**src/rtl/pwr_en_sequencer.sv**
```systemverilog
// rtl/pwr_en_sequencer.sv - steps a power-enable pattern through settle/measure windows
module pwr_en_sequencer #(
    parameter int NUM_MODULES    = 32,
    parameter int SETTLE_CYCLES  = 10000000,
    parameter int MEASURE_CYCLES = 100000000,
    parameter int STEP_W         = $clog2(NUM_MODULES + 1)
) (
    input  logic                   clk100m,
    input  logic                   rst,
    input  logic                   start,
    input  logic                   abort,
    input  logic [1:0]             mode,
    input  logic                   loop,
    input  logic [NUM_MODULES-1:0] manual_mask,
    output logic [NUM_MODULES-1:0] pwr_en_out,
    output logic [STEP_W-1:0]      step_idx,
    output logic                   busy,
    output logic                   meas_active,
    output logic                   step_strobe,
    output logic                   done
);

    typedef enum logic [1:0] {
        S_IDLE,
        S_SETTLE,
        S_MEASURE,
        S_DONE
    } state_t;

    localparam logic [1:0]  MODE_RAMP    = 2'd0;
    localparam logic [1:0]  MODE_WALK    = 2'd1;
    localparam logic [1:0]  MODE_MASK    = 2'd2;
    localparam logic [1:0]  MODE_RSVD    = 2'd3;
    localparam logic [31:0] SETTLE_LOAD  = 32'(SETTLE_CYCLES - 1);
    localparam logic [31:0] MEASURE_LOAD = 32'(MEASURE_CYCLES - 1);
    localparam logic [STEP_W-1:0] LAST_MULTI = STEP_W'(NUM_MODULES);

    state_t                 state_q, state_d;
    logic [31:0]            timer_q, timer_d;
    logic [STEP_W-1:0]      step_q, step_d;
    logic [NUM_MODULES-1:0] pwr_q, pwr_d;
    logic                   busy_q, busy_d;
    logic                   meas_q, meas_d;
    logic                   strobe_q, strobe_d;
    logic                   done_q, done_d;
    logic [1:0]             mode_q, mode_d;
    logic                   loop_q, loop_d;
    logic [NUM_MODULES-1:0] mask_q, mask_d;
    logic [STEP_W-1:0]      last_step;

    // Step 0 of RAMP and WALK is the all-off baseline; the reserved mode never runs.
    function automatic logic [NUM_MODULES-1:0] pattern(input logic [1:0] m,
                                                        input logic [NUM_MODULES-1:0] msk,
                                                        input logic [STEP_W-1:0] k);
        logic [NUM_MODULES-1:0] p;
        p = '0;
        for (int i = 0; i < NUM_MODULES; i++) begin
            case (m)
                MODE_RAMP: p[i] = (i < int'(k));
                MODE_WALK: p[i] = ((i + 1) == int'(k));
                MODE_MASK: p[i] = msk[i];
                default:   p[i] = 1'b0;
            endcase
        end
        return p;
    endfunction

    assign last_step = (mode_q == MODE_MASK) ? '0 : LAST_MULTI;

    always_ff @(posedge clk100m) begin
        if (rst) begin
            state_q  <= S_IDLE;
            timer_q  <= '0;
            step_q   <= '0;
            pwr_q    <= '0;
            busy_q   <= 1'b0;
            meas_q   <= 1'b0;
            strobe_q <= 1'b0;
            done_q   <= 1'b0;
            mode_q   <= '0;
            loop_q   <= 1'b0;
            mask_q   <= '0;
        end else begin
            state_q  <= state_d;
            timer_q  <= timer_d;
            step_q   <= step_d;
            pwr_q    <= pwr_d;
            busy_q   <= busy_d;
            meas_q   <= meas_d;
            strobe_q <= strobe_d;
            done_q   <= done_d;
            mode_q   <= mode_d;
            loop_q   <= loop_d;
            mask_q   <= mask_d;
        end
    end

    always_comb begin
        state_d  = state_q;
        timer_d  = timer_q;
        step_d   = step_q;
        pwr_d    = pwr_q;
        busy_d   = busy_q;
        meas_d   = 1'b0;
        strobe_d = 1'b0;
        done_d   = 1'b0;
        mode_d   = mode_q;
        loop_d   = loop_q;
        mask_d   = mask_q;

        case (state_q)
            S_IDLE: begin
                step_d = '0;
                pwr_d  = '0;
                busy_d = 1'b0;
                if (start && !abort && (mode != MODE_RSVD)) begin
                    mode_d  = mode;
                    loop_d  = loop;
                    mask_d  = manual_mask;
                    state_d = S_SETTLE;
                    timer_d = SETTLE_LOAD;
                    pwr_d   = pattern(mode, manual_mask, '0);
                    busy_d  = 1'b1;
                end
            end
            S_SETTLE: begin
                if (timer_q == '0) begin
                    state_d  = S_MEASURE;
                    timer_d  = MEASURE_LOAD;
                    meas_d   = 1'b1;
                    strobe_d = 1'b1;
                end else begin
                    timer_d = timer_q - 32'd1;
                end
            end
            S_MEASURE: begin
                if (timer_q == '0) begin
                    if (step_q != last_step) begin
                        state_d = S_SETTLE;
                        timer_d = SETTLE_LOAD;
                        step_d  = step_q + STEP_W'(1);
                        pwr_d   = pattern(mode_q, mask_q, step_q + STEP_W'(1));
                    end else if (loop_q) begin
                        state_d = S_SETTLE;
                        timer_d = SETTLE_LOAD;
                        step_d  = '0;
                        pwr_d   = pattern(mode_q, mask_q, '0);
                    end else begin
                        // step_idx keeps the last step through the DONE cycle
                        state_d = S_DONE;
                        pwr_d   = '0;
                        done_d  = 1'b1;
                    end
                end else begin
                    timer_d = timer_q - 32'd1;
                    meas_d  = 1'b1;
                end
            end
            S_DONE: begin
                state_d = S_IDLE;
                step_d  = '0;
                pwr_d   = '0;
                busy_d  = 1'b0;
            end
            default: begin
                state_d = S_IDLE;
                step_d  = '0;
                pwr_d   = '0;
                busy_d  = 1'b0;
            end
        endcase

        // Abort overrides whatever the active state decided, so done never pulses.
        if ((state_q != S_IDLE) && abort) begin
            state_d  = S_IDLE;
            timer_d  = '0;
            step_d   = '0;
            pwr_d    = '0;
            busy_d   = 1'b0;
            meas_d   = 1'b0;
            strobe_d = 1'b0;
            done_d   = 1'b0;
        end
    end

    assign pwr_en_out  = pwr_q;
    assign step_idx    = step_q;
    assign busy        = busy_q;
    assign meas_active = meas_q;
    assign step_strobe = strobe_q;
    assign done        = done_q;

endmodule

```
**config.mk**
```make
export PLATFORM = asap7
export DESIGN_NAME = pwr_en_sequencer
export DESIGN_NICKNAME = d
export VERILOG_FILES = /design/src/rtl/pwr_en_sequencer.sv
export SDC_FILE = /design/constraint.sdc
export NUM_CORES = 1
export LEC_CHECK = 0
export ABC_AREA = 1
export BUFFER_PORTS_ARGS = -buffer_cell BUFx2_ASAP7_75t_R
export CAP_MARGIN = 20
export CORE_MARGIN = 1.5
export CORE_UTILIZATION = 45
export CORNER = TC
export DETAILED_ROUTE_END_ITERATION = 16
export PLACE_DENSITY_LB_ADDON = 0.08
export SLEW_MARGIN = 0
export SYNTH_ARGS = -nofsm -noshare
export SYNTH_HDL_FRONTEND = slang
export SYNTH_SLANG_ARGS = --single-unit
```
**constraint.sdc**
```tcl
# times in ps, capacitances in fF
create_clock -name clk100m -period 490 [get_ports clk100m]
set_clock_uncertainty 10 [all_clocks]
set_input_delay 73.5 -clock clk100m [delete_from_list [all_inputs] [get_ports clk100m]]
set_output_delay 73.5 -clock clk100m [all_outputs]
set_load 2 [all_outputs]
```
## Word level (Yosys, flattened, before mapping)

Cells that the tools add are included.

| cells by class | value |
|---|---|
| muxes and demuxes | 124 |
| order comparisons | 32 |
| equality and inequality tests | 45 |
| add/subtract/negate cells | 2 |
| bitwise gates (word level) | 3 |
| reductions and logical operators | 21 |

Operator list:

| operator | count |
|---|---|
| 32-bit two-way mux | 9 |
| 32-bit one-hot mux with 3 select lines | 2 |
| 6-bit == test, first input constant | 17 |
| 5-bit by 6-bit < comparator with 1-bit output, first input constant | 16 |
| 1-bit one-hot mux with 3 select lines | 32 |
| 1-bit two-way mux | 68 |
| 5-bit by 6-bit == test with 1-bit output, first input constant | 8 |
| 4-bit by 6-bit < comparator with 1-bit output, first input constant | 8 |
| 32-bit zero test | 1 |
| 32-bit by 1-bit subtractor with 32-bit output, second input constant | 1 |
| 4-bit by 6-bit == test with 1-bit output, first input constant | 4 |
| 3-bit by 6-bit < comparator with 1-bit output, first input constant | 4 |
| 6-bit two-way mux | 4 |
| 3-bit by 6-bit == test with 1-bit output, first input constant | 2 |
| 1-bit by 6-bit < comparator with 1-bit output, first input constant | 2 |
| 2-bit by 6-bit < comparator with 1-bit output, first input constant | 2 |
| 6-bit one-hot mux with 2 select lines | 1 |
| 2-bit two-way mux | 5 |
| 3-bit AND reduction | 3 |
| 2-bit == test, second input constant | 4 |
| 2-bit != test, second input constant | 4 |
| 2-bit one-hot mux with 4 select lines | 1 |
| 6-bit by 1-bit adder with 6-bit output, second input constant | 1 |
| 2-bit by 6-bit == test with 1-bit output, first input constant | 1 |
| 15 further kinds | 27 |

| storage, ports and cells | value |
|---|---|
| word-level logic and storage cells | 238 |
| output and inout port bits | 42 |
| register bits after elaboration | 111 |
| input port bits | 39 |

## Depth between registers and ports, before layout

Gate-level depths: netlist (run 1).

| logic depth | value |
|---|---|
| word-level depth | 6 |
| mapped depth | 13 |

## Worst setup path before layout (run 1)

Ideal clock, no wire load.

| path | value |
|---|---|
| path type | register -> register |
| from | register timer_q[1] |
| to | register step_q[5], in the netlist step_idx[5] |
| period minus slack after synthesis | 380.0 ps |
| data required time | 458.5 ps |
| stages on the path, launching flop included | 11 |
| setup time | 21.5 ps |
| arrival | 348.5 ps |
| path slack | 110.0 ps |
| cell sequence | DFFHQNx1 NAND2x2 NOR2x2 NAND2x2 NOR2x2 NAND3x2 NOR3x2 AOI21x1 BUFx2 OAI21x1 AOI21x1 |

| between the ends | value |
|---|---|
| cells in the longest elaborated chain, start to end | 3 |

RTL lines:

| what | line | text |
|---|---|---|
| from (decl) | 39 | `logic [31:0] timer_q, timer_d;` |
| from (signal assigned) | 85 | `timer_q <= timer_d;` |
| 32-bit zero test | 137 | `if (timer_q == '0) begin` |
| 2-bit != test (no source line) | - |  |
| 3-bit AND reduction (no source line) | - |  |
| to (signal assigned) | 86 | `step_q <= step_d;` |
| to (decl) | 40 | `logic [STEP_W-1:0] step_q, step_d;` |

Every way passes these cells.
A chain may end at the register's enable or synchronous reset.

## Worst setup path in the final report (run 1)

| path | value |
|---|---|
| from | register step_q[0], in the netlist step_idx[0] |
| to | register pwr_q[0], in the netlist pwr_en_out[0] |

| between the ends | value |
|---|---|
| cells in the longest elaborated chain, start to end | 6 |

RTL lines:

| what | line | text |
|---|---|---|
| 6-bit by 1-bit adder with 6-bit output | 142 | `pwr_d = pattern(mode_q, mask_q, step_q + STEP_W'(1));` |
| 1-bit by 6-bit < comparator with 1-bit output or 2-bit by 6-bit == test with 1-bit output (tied branches) | 59, 60 |  |
| 1-bit one-hot mux with 3 select lines | 58 | `case (m)` |
| 32-bit two-way mux * | 138 | `if (step_q != last_step) begin` |
| 32-bit two-way mux * | 137 |  |
| 32-bit one-hot mux with 3 select lines * | 111 | `case (state_q)` |
| to (signal assigned) | 87 | `pwr_q <= pwr_d;` |
| to (decl) | 41 | `logic [NUM_MODULES-1:0] pwr_q, pwr_d;` |

Mark *: on every way between the ends. The rest lies on a longest branch, timed or not. The select of a mux whose other input is x is not followed.

==> reports/metrics.cfg, run 1 <==
[yosys]
ys_ff_latch = 111
seq_area_frac_synth_pct = 27.87
synthCells = 993
yosys.area.top_type = DFFHQNx1
synth_top_area_share_pct = 27.87
synth_area_per_cell_um2 = 0.1169
netlist_area_um2 = 116.1
synth_cell_types = 28
synth_compound_area_share_pct = 29.69
synth_area_leaders = DFFHQNx1, OAI21x1, NAND2x1
synth_simple_gate_area_share_pct = 30.82
syn-num-nets = 1032
synth-xor-area-share_pct = 2.900
synth_fa_ha_area_share_pct = 0
ys_warn_count = 1
synth_comb_area_leader = simple AND/OR/NAND/NOR gates

[clock_network]
clkTransAtPathRegs_ps = 39
hold_buffers = 0
htree_levels = 3
cts_buffer_depth = 2
cts_root_buffer = BUFx4
postCtsSetupBuffers = 0
ctsResizeCount = 0
insertion_delay_ps = 73
cts_tree = built
cts-buffers-inserted = 9
cts_sinks = 111

[hold_path]
hold_depth = 2
hp-class = in -> reg
hp-start = manual_mask[16]
hold_end = mask_q[16]$_SDFFE_PP0P_

[timing]
min_period_ps = 427.6
fmax_mhz = 2339
slew_headroom_pct = 57.37
rsz0062_at_grt = false
max_slew.worst_pin.slew_ps = 136.4
hold_violations = 0
slew_violations = 0
final.setup.tns_ps = 0
finalCritPeriodShare_pct = 87.27
setup_violations = 0

[critical_path]
r2r-end = pwr_en_out[0]$_SDFFE_PP0P_
critPathSlowestCell = DFFHQNx1
r2r_cells = 11
cp.arrival_ps = 476
worstPathRequired_ps = 539
critPathMaxFanout = 13
endpoint_kind = flip-flop
r2r_start = step_idx[0]$_SDFFE_PP0P_
reg2reg_slack_ps = 62
cp-start-kind = flip-flop
worstPathCellList = NOR2x2 -> NAND2x1 -> XOR2x2 -> OAI21x1 -> BUFx3 -> OAI21x1 -> INVx1 -> OAI21x1 -> NAND3x1 -> NOR2x1 -> NOR2x1
crit_type = reg -> reg
slowest_delay_ps = 82
cp_common_cell = OAI21x1

[routing]
drt-total-wl_um = 2668
drc_errors = 0
drt-initial-drc-count = 100
top_layer_used = M5
m4RoutedLength_um = 158
final_antenna_net_count = 0
vias_per_cell = 6.957
wl_m2_um = 1082
m3_length_um = 1372
drtPass1Iterations = 4
wire_per_inst_um = 2.257
via_count = 8223

[floorplan]
die_w_um = 19.06
core_um2 = 255.5
ios = 81
num_rows = 59
initial_core_util_pct = 45.45
die_area_um2 = 363.4
die_height_um = 19.06

[final_layout]
diodes = 0
stdcell_area_um2 = 126.2
fin_nets = 1098
syn2layout_area_growth_pct = 8.638
drive_above_1_share_pct = 24.34

[placement]
io_buffers = 80
gp_congestion = 0.6088
placed_area_um2 = 124.1
post-dp-hpwl_um = 2051

[run]
maxCapViolations = 0

[grt]
globalRouteOverflowTotal = 0
grt_start_max_net_pins = 43
grt_pass1_wl_um = 4137
gr-usage-all-layers_pct = 8.939
grt_pass1_vias = 7576

[pwr]
ir_worst_vdd_mv = 3.828
power_density_nw_per_um2 = 8537
p_leak_nw = 114.1

[outcome]
outcome = finished clean

cells in the final DEF (no fill, tap or decap), drive strengths merged:
| cell type | netlist | final |
|---|---|---|
| OA211 | 1 | 1 |
| OR4 | 3 | 3 |
| NAND3 | 20 | 20 |
| AND3 | 10 | 10 |
| INV | 144 | 148 |
| AOI211 | 1 | 1 |
| OR3 | 14 | 14 |
| OAI21 | 102 | 102 |
| AND4 | 9 | 9 |
| AOI22 | 19 | 19 |
| AND2 | 27 | 27 |
| DFFHQN | 111 | 111 |
| NAND2 | 134 | 134 |
| NOR3 | 17 | 17 |
| OA21 | 75 | 75 |
| AO21 | 10 | 10 |
| AND5 | 5 | 5 |
| OAI22 | 1 | 1 |
| XOR2 | 21 | 21 |
| NOR2 | 126 | 126 |
| AOI21 | 93 | 93 |
| BUF | 50 | 117 |
final cells by class:
type                    instances  area [µm²]
fillers                      1413       129.3
multi-input cells             688       73.66
flip-flops and latches        111       32.37
repair buffers                105       8.311
inverters                     144       6.313
well taps                     118       3.441
clock buffers                  12       1.677
clock inverters                 4      0.3937
synth_stat cells:
cell and number:
AND2x2 27, AND3x1 10, AND4x1 9, AND5x1 5
AO21x1 10, AOI211x1 1, AOI21x1 93, AOI22x1 19
BUFx2 39, BUFx3 11, DFFHQNx1 111, INVx1 143
INVx2 1, NAND2x1 129, NAND2x2 5, NAND3x1 19
NAND3x2 1, NOR2x1 121, NOR2x2 5, NOR3x1 16
NOR3x2 1, OA211x2 1, OA21x2 75, OAI21x1 102
OAI22x1 1, OR3x1 14, OR4x1 3, XOR2x2 21
cells by family after synthesis:
family                 after synthesis
AND/OR/NAND/NOR                    365
buffers and inverters              194
AO/OA/AOI/OAI                      302
flip-flops                         111
XOR/XNOR                            21
worst max path at each step:
stage / slack, ps / cells past startpoint / to / start
floorplan: 110 / 10 / step_idx[5]$_SDFFE_PP0P_ / timer_q[1]$_SDFFE_PP0P_
global placement: 72 / 11 / pwr_en_out[0]$_SDFFE_PP0P_ / step_idx[0]$_SDFFE_PP0P_
detailed placement: 69 / 11 / pwr_en_out[0]$_SDFFE_PP0P_ / step_idx[0]$_SDFFE_PP0P_
CTS: 68 / 11 / pwr_en_out[0]$_SDFFE_PP0P_ / step_idx[0]$_SDFFE_PP0P_
global route: 49 / 11 / pwr_en_out[0]$_SDFFE_PP0P_ / step_idx[0]$_SDFFE_PP0P_
finish: 62 / 11 / pwr_en_out[0]$_SDFFE_PP0P_ / step_idx[0]$_SDFFE_PP0P_
routing by layer:
layer / track usage, % / up-vias
M1: - / 3342
M6: 0 / 0
M4: 2.157 / 61
M5: 1.550 / 0
M2: 20.57 / 4487
M7: 0 / -
M3: 18.84 / 333
stage by stage:
step,hold slack [ps],cells,utilization (%),setup WS (ps),power (W)
after global placement,52.37,1166,48.57,71.88,0.0009263
after global routing,1.494,1182,49.38,48.98,0.001120
after floorplan,50.35,993,-,110.0,0.0008531
after CTS,7.769,1182,49.38,68.36,0.001087
after detailed placement,52.98,1166,48.57,69.21,0.0009260
final,8.248,1182,49.38,62.38,0.001077
registers in the layout (all words and copies together), names as in the netlist:
register and count:
timer_q 32, done 1, step_idx 6, loop_q 1, state_q 2, step_strobe 1
mask_q 32, meas_active 1, busy 1, mode_q 2, pwr_en_out 32
power by group:
part	internal [W]	total (W)	switching, W
logic	0.000203	0.000539	0.000336
registers	0.000338	0.000369	0.0000306
clock network	0.0000709	0.000169	0.0000982
total	0.000612	0.00108	0.000465
worst max-delay path, delay by kind of cell, from the launching register on:
| family | cells | cell delay (ps) |
|---|---|---|
| AO/OA/AOI/OAI | 3 | 68 |
| AND/OR/NAND/NOR | 5 | 126 |
| buffers and inverters | 2 | 68 |
| XOR/XNOR | 1 | 54 |
| flip-flops | 1 | 82 |
Note: power is estimated with default switching activity, not from simulation.
==> run 2: changes to the inputs <==
- CORE_ASPECT_RATIO: unset -> 0.6
- SETUP_SLACK_MARGIN: unset -> 20.0
==> run 2 against run 1 <==
Total power grew 1.6%. Die area up 0.87%. First-iteration DRC count up 38%. Global-route usage rose by 0.39 points. Critical path depth did not move. Highest routed layer unchanged. Utilization increased by 0.66 points. Register-to-register slack about the same. Final area is 0.32% lower. Sequential share of layout area up 0.083 points. Largest power group unchanged. Largest cell class unchanged. Flip-flop and latch count unchanged. Non-clock buffer count down 1.
==> reports/metrics.cfg, run 2 (synthesized netlist as in run 1, its figures left out) <==
[routing]
drc_errors = 0
via_count = 8505
final_antenna_net_count = 0
drt-total-wl_um = 2810
drt-initial-drc-count = 138
wire_per_inst_um = 2.437
drtPass1Iterations = 3
vias_per_cell = 7.376

[timing]
rsz0062_at_grt = false
hold_violations = 0
finalCritPeriodShare_pct = 87.32
slew_violations = 0
fmax_mhz = 2337
min_period_ps = 427.9
holdWs_ps = 9.064
final.setup.tns_ps = 0
max_slew.worst_pin.slew_ps = 233.1
setup_violations = 0
slew_headroom_pct = 27.16

[grt]
gr-usage-all-layers_pct = 9.332
globalRouteOverflowTotal = 0
m4_usage_pct = 4.372
use_m2_pct = 26.60
busiest_layer = M2
grt_pass1_vias = 7313
gr-usage-m3_pct = 13.54
grt_pass1_wl_um = 4263
grt_start_max_net_pins = 43

[hold_path]
hp-class = in -> reg
hold_end = loop_q$_SDFFE_PP0P_
hold_depth = 2
hp-start = loop

[critical_path]
r2r_start = step_idx[0]$_SDFFE_PP0P_
critPathMaxFanout = 13
cp.arrival_ps = 478
reg2reg_slack_ps = 62
r2r-end = pwr_en_out[0]$_SDFFE_PP0P_
cp-start-kind = flip-flop
r2r_cells = 11
endpoint_kind = flip-flop
crit_type = reg -> reg
worstPathRequired_ps = 540

[outcome]
outcome = finished clean

[floorplan]
die_area_um2 = 366.6
die_height_um = 15.44
ios = 81
initial_core_util_pct = 46.21
num_rows = 45
die_w_um = 23.74
core_um2 = 251.3

[run]
maxCapViolations = 0

[final_layout]
diodes = 0
syn2layout_area_growth_pct = 8.286
layout_commonest_cell = INVx1
drive_above_1_share_pct = 24.27
fin_nets = 1097
layout_common_cells = INVx1, NAND2x1, NOR2x1, DFFHQNx1, OAI21x1

[placement]
post-dp-hpwl_um = 2245
gp_congestion = 0.5962
io_buffers = 80

[clock_network]
htree_levels = 3
hold_buffers = 0
insertion_delay_ps = 75
cts_sinks = 111
cts-buffers-inserted = 9
postCtsSetupBuffers = 0
ctsResizeCount = 0
clkTransAtPathRegs_ps = 34
cts_tree = built
cts_buffer_depth = 2
cts_root_buffer = BUFx4

[pwr]
ir_worst_vdd_mv = 2.961
power_density_nw_per_um2 = 8703
p_leak_nw = 114.1

## run 2: cell types whose count changed in the layout (fill, tap and decap cells not counted), sizes merged
cell | previous run | this run
CKINVDC | 0 | 2
INV | 148 | 145
## run 2: worst max path at each step
| stage | from | depth (start not counted) | endpoint |
|---|---|---|---|
| final | step_idx[0]$_SDFFE_PP0P_ | 11 | pwr_en_out[0]$_SDFFE_PP0P_ |
| after global routing | step_idx[0]$_SDFFE_PP0P_ | 11 | pwr_en_out[0]$_SDFFE_PP0P_ |
| after CTS | step_idx[0]$_SDFFE_PP0P_ | 11 | pwr_en_out[0]$_SDFFE_PP0P_ |
| after detailed placement | step_idx[0]$_SDFFE_PP0P_ | 11 | pwr_en_out[0]$_SDFFE_PP0P_ |
| after global placement | step_idx[0]$_SDFFE_PP0P_ | 11 | pwr_en_out[0]$_SDFFE_PP0P_ |
| after floorplan | timer_q[1]$_SDFFE_PP0P_ | 10 | step_idx[5]$_SDFFE_PP0P_ |
## run 2: layout make-up
cell class,instances,area (µm²)
fillers,1413,125.5
repair buffers,104,8.106
clock inverters,3,0.7436
inverters,144,6.313
flip-flops and latches,111,32.37
well taps,90,2.624
clock buffers,13,1.939
multi-input cells,688,73.66
## run 2: where the power goes
group	switching (W)	internal (W)	leakage (nW)
sequential	0.0000313	0.000338	24.6
clock	0.0000986	0.0000821	3.04
combinational	0.000342	0.000203	86.4
total	0.000471	0.000623	114
## run 2: worst max-delay path: stages, from the launching register on
cell,delay [ps]
DFFHQNx1,83
NOR2x2,39
NAND2x1,37
XOR2x2,53
OAI21x1,23
BUFx3,42
OAI21x1,27
INVx1,24
OAI21x1,15
NAND3x1,23
NOR2x1,15
NOR2x1,14
## run 2: per-stage QoR
step | utilization, % | area, µm² | cells | setup slack, ps | power [W]
2_1_floorplan | - | 116.1 | 993 | 110.0 | 0.0008531
3_3_place_gp | 48.98 | 123.1 | 1137 | 77.50 | 0.0009272
3_5_place_dp | 48.98 | 123.1 | 1137 | 71.63 | 0.0009280
4_1_cts | 50.04 | 125.8 | 1153 | 70.31 | 0.001099
5_1_grt | 50.04 | 125.8 | 1153 | 49.51 | 0.001137
6_report | 50.04 | 125.8 | 1153 | 62.11 | 0.001094
## run 2: per-layer routing
layer  routed length, µm  vias up
M7                     0        -
M6                     0        0
M5                    67        0
M4                   335       54
M3                  1041      454
M2                  1366     4657
M1                     -     3340
==> run 3: changes to the inputs <==
- CELL_PAD_IN_SITES_DETAIL_PLACEMENT: unset -> 1
- CELL_PAD_IN_SITES_GLOBAL_PLACEMENT: unset -> 1
- GPL_TIMING_DRIVEN: unset -> 1
==> run 3 against run 2 <==
Flip-flop and latch count stayed put. Register-to-register slack got worse by 8 ps. Clock-buffer cell count down 2. Critical path depth unchanged. Die area unchanged. First-iteration DRC count up 16%. Total power is 1.1% lower.
==> reports/metrics.cfg, run 3 (synthesized netlist as in run 1, its figures left out) <==
[outcome]
outcome = finished clean

[timing]
fmax_mhz = 2292
max_slew.worst_pin.slew_ps = 235.1
rsz0062_at_grt = false
finalCritPeriodShare_pct = 89.04
final.setup.tns_ps = 0
slew_violations = 0
min_period_ps = 436.3
hold_violations = 0
slew_headroom_pct = 26.52
setup_violations = 0

[critical_path]
reg2reg_slack_ps = 54
endpoint = pwr_en_out[0]$_SDFFE_PP0P_
critPathLaunch = step_idx[0]$_SDFFE_PP0P_
worstPathRequired_ps = 541
r2r_start = step_idx[0]$_SDFFE_PP0P_
crit_type = reg -> reg
endpoint_kind = flip-flop
cp.arrival_ps = 487
critPathMaxFanout = 13
r2r_cells = 11
r2r-end = pwr_en_out[0]$_SDFFE_PP0P_
cp-start-kind = flip-flop

[routing]
drt-initial-drc-count = 160
drc_errors = 0
m4RoutedLength_um = 273
m3_length_um = 1122
via_count = 8653
drt-total-wl_um = 2964
final_antenna_net_count = 0
drtPass1Iterations = 3
vias_per_cell = 7.518
wl_m2_um = 1502
wire_per_inst_um = 2.575

[clock_network]
cts_sinks = 111
cts_tree = built
postCtsSetupBuffers = 0
insertion_delay_ps = 75
cts_buffer_depth = 2
cts_root_buffer = BUFx4
htree_levels = 3
cts-buffers-inserted = 9
clkTransAtPathRegs_ps = 35

[final_layout]
diodes = 0
drive_above_1_share_pct = 24.13
syn2layout_area_growth_pct = 7.608
fin_nets = 1095
layout_commonest_cell = INVx1
layout_common_cells = INVx1, NAND2x1, NOR2x1, DFFHQNx1, OAI21x1

[grt]
globalRouteOverflowTotal = 0
grt_pass1_vias = 7647
grt_start_max_net_pins = 39
gr-usage-all-layers_pct = 9.811
grt_pass1_wl_um = 4478

[hold_path]
hp-class = in -> reg

[floorplan]
die_area_um2 = 366.6
num_rows = 45
initial_core_util_pct = 46.21
die_height_um = 15.44
die_w_um = 23.74
ios = 81
core_um2 = 251.3

[pwr]
power_density_nw_per_um2 = 8664
ir_worst_vdd_mv = 2.887
total_power_w = 0.001083
p_leak_nw = 112.8

[placement]
gp_congestion = 0.6049
post-dp-hpwl_um = 2360
io_buffers = 80

[run]
maxCapViolations = 0

-- run 3: cell count changes in the layout (fill, tap and decap cells not counted) --
cell	previous run	this run
BUFx3	21	20
BUFx24	2	1
INVx8	0	1
CKINVDCx5p33	1	0
INVx5	0	2
BUFx6f	3	1
-- run 3: worst min-delay path by stage --
| stage | startpoint | end | cells after the start |
|---|---|---|---|
| after global placement | timer_q[1]$_SDFFE_PP0P_ | timer_q[1]$_SDFFE_PP0P_ | 1 |
| final | mode[0] | mode_q[0]$_SDFFE_PP0P_ | 2 |
| after CTS | loop | loop_q$_SDFFE_PP0P_ | 2 |
| after floorplan | timer_q[20]$_SDFFE_PP0P_ | timer_q[20]$_SDFFE_PP0P_ | 1 |
| after detailed placement | timer_q[1]$_SDFFE_PP0P_ | timer_q[1]$_SDFFE_PP0P_ | 1 |
| after global routing | mode[0] | mode_q[0]$_SDFFE_PP0P_ | 2 |
-- run 3: routing by layer --
metal	vias to the layer above	global-route usage (%)
M3	405	14.87
M4	58	3.224
M7	-	0
M5	2	1.736
M6	0	0
M2	4852	28.54
M1	3336	-
-- run 3: critical path, cell delays in order, from the launching register on --
cell and delay [ps]:
DFFHQNx1 83, NOR2x2 39, NAND2x1 37, XOR2x2 53, OAI21x1 24, BUFx3 44, OAI21x1 27, INVx1 24
OAI21x1 16, NAND3x1 25, NOR2x1 16, NOR2x1 15
-- run 3: cell type report --
class,count,area [µm²]
fill,1807,126.3
multi-input combinational,688,73.66
sequential,111,32.37
timing repair buffer,102,7.800
inverter,144,6.313
tap,90,2.624
clock buffer,11,1.429
clock inverter,5,0.7727
-- run 3: power by group --
| group | switching, W | internal (W) |
|---|---|---|
| Sequential | 0.0000316 | 0.000338 |
| Clock | 0.000102 | 0.0000630 |
| Combinational | 0.000347 | 0.000201 |
-- run 3: timing repair --
action	in CTS	in global routing
hold endpoints to repair	0	1
resized for setup	0	0
hold buffers	0	1
-- run 3: metrics by stage --
step / cells / worst slack (ps) / hold WS [ps] / instance area (µm²) / utilization (%)
2_1_floorplan: 993 / 110.0 / 50.35 / 116.1 / -
3_3_place_gp: 1134 / 70.18 / 52.61 / 122.7 / 48.83
3_5_place_dp: 1134 / 65.87 / 53.85 / 122.7 / 48.83
4_1_cts: 1150 / 61.70 / 3.511 / 124.9 / 49.70
5_1_grt: 1151 / 34.99 / 0.8242 / 125.0 / 49.73
6_report: 1151 / 53.72 / 7.488 / 125.0 / 49.73
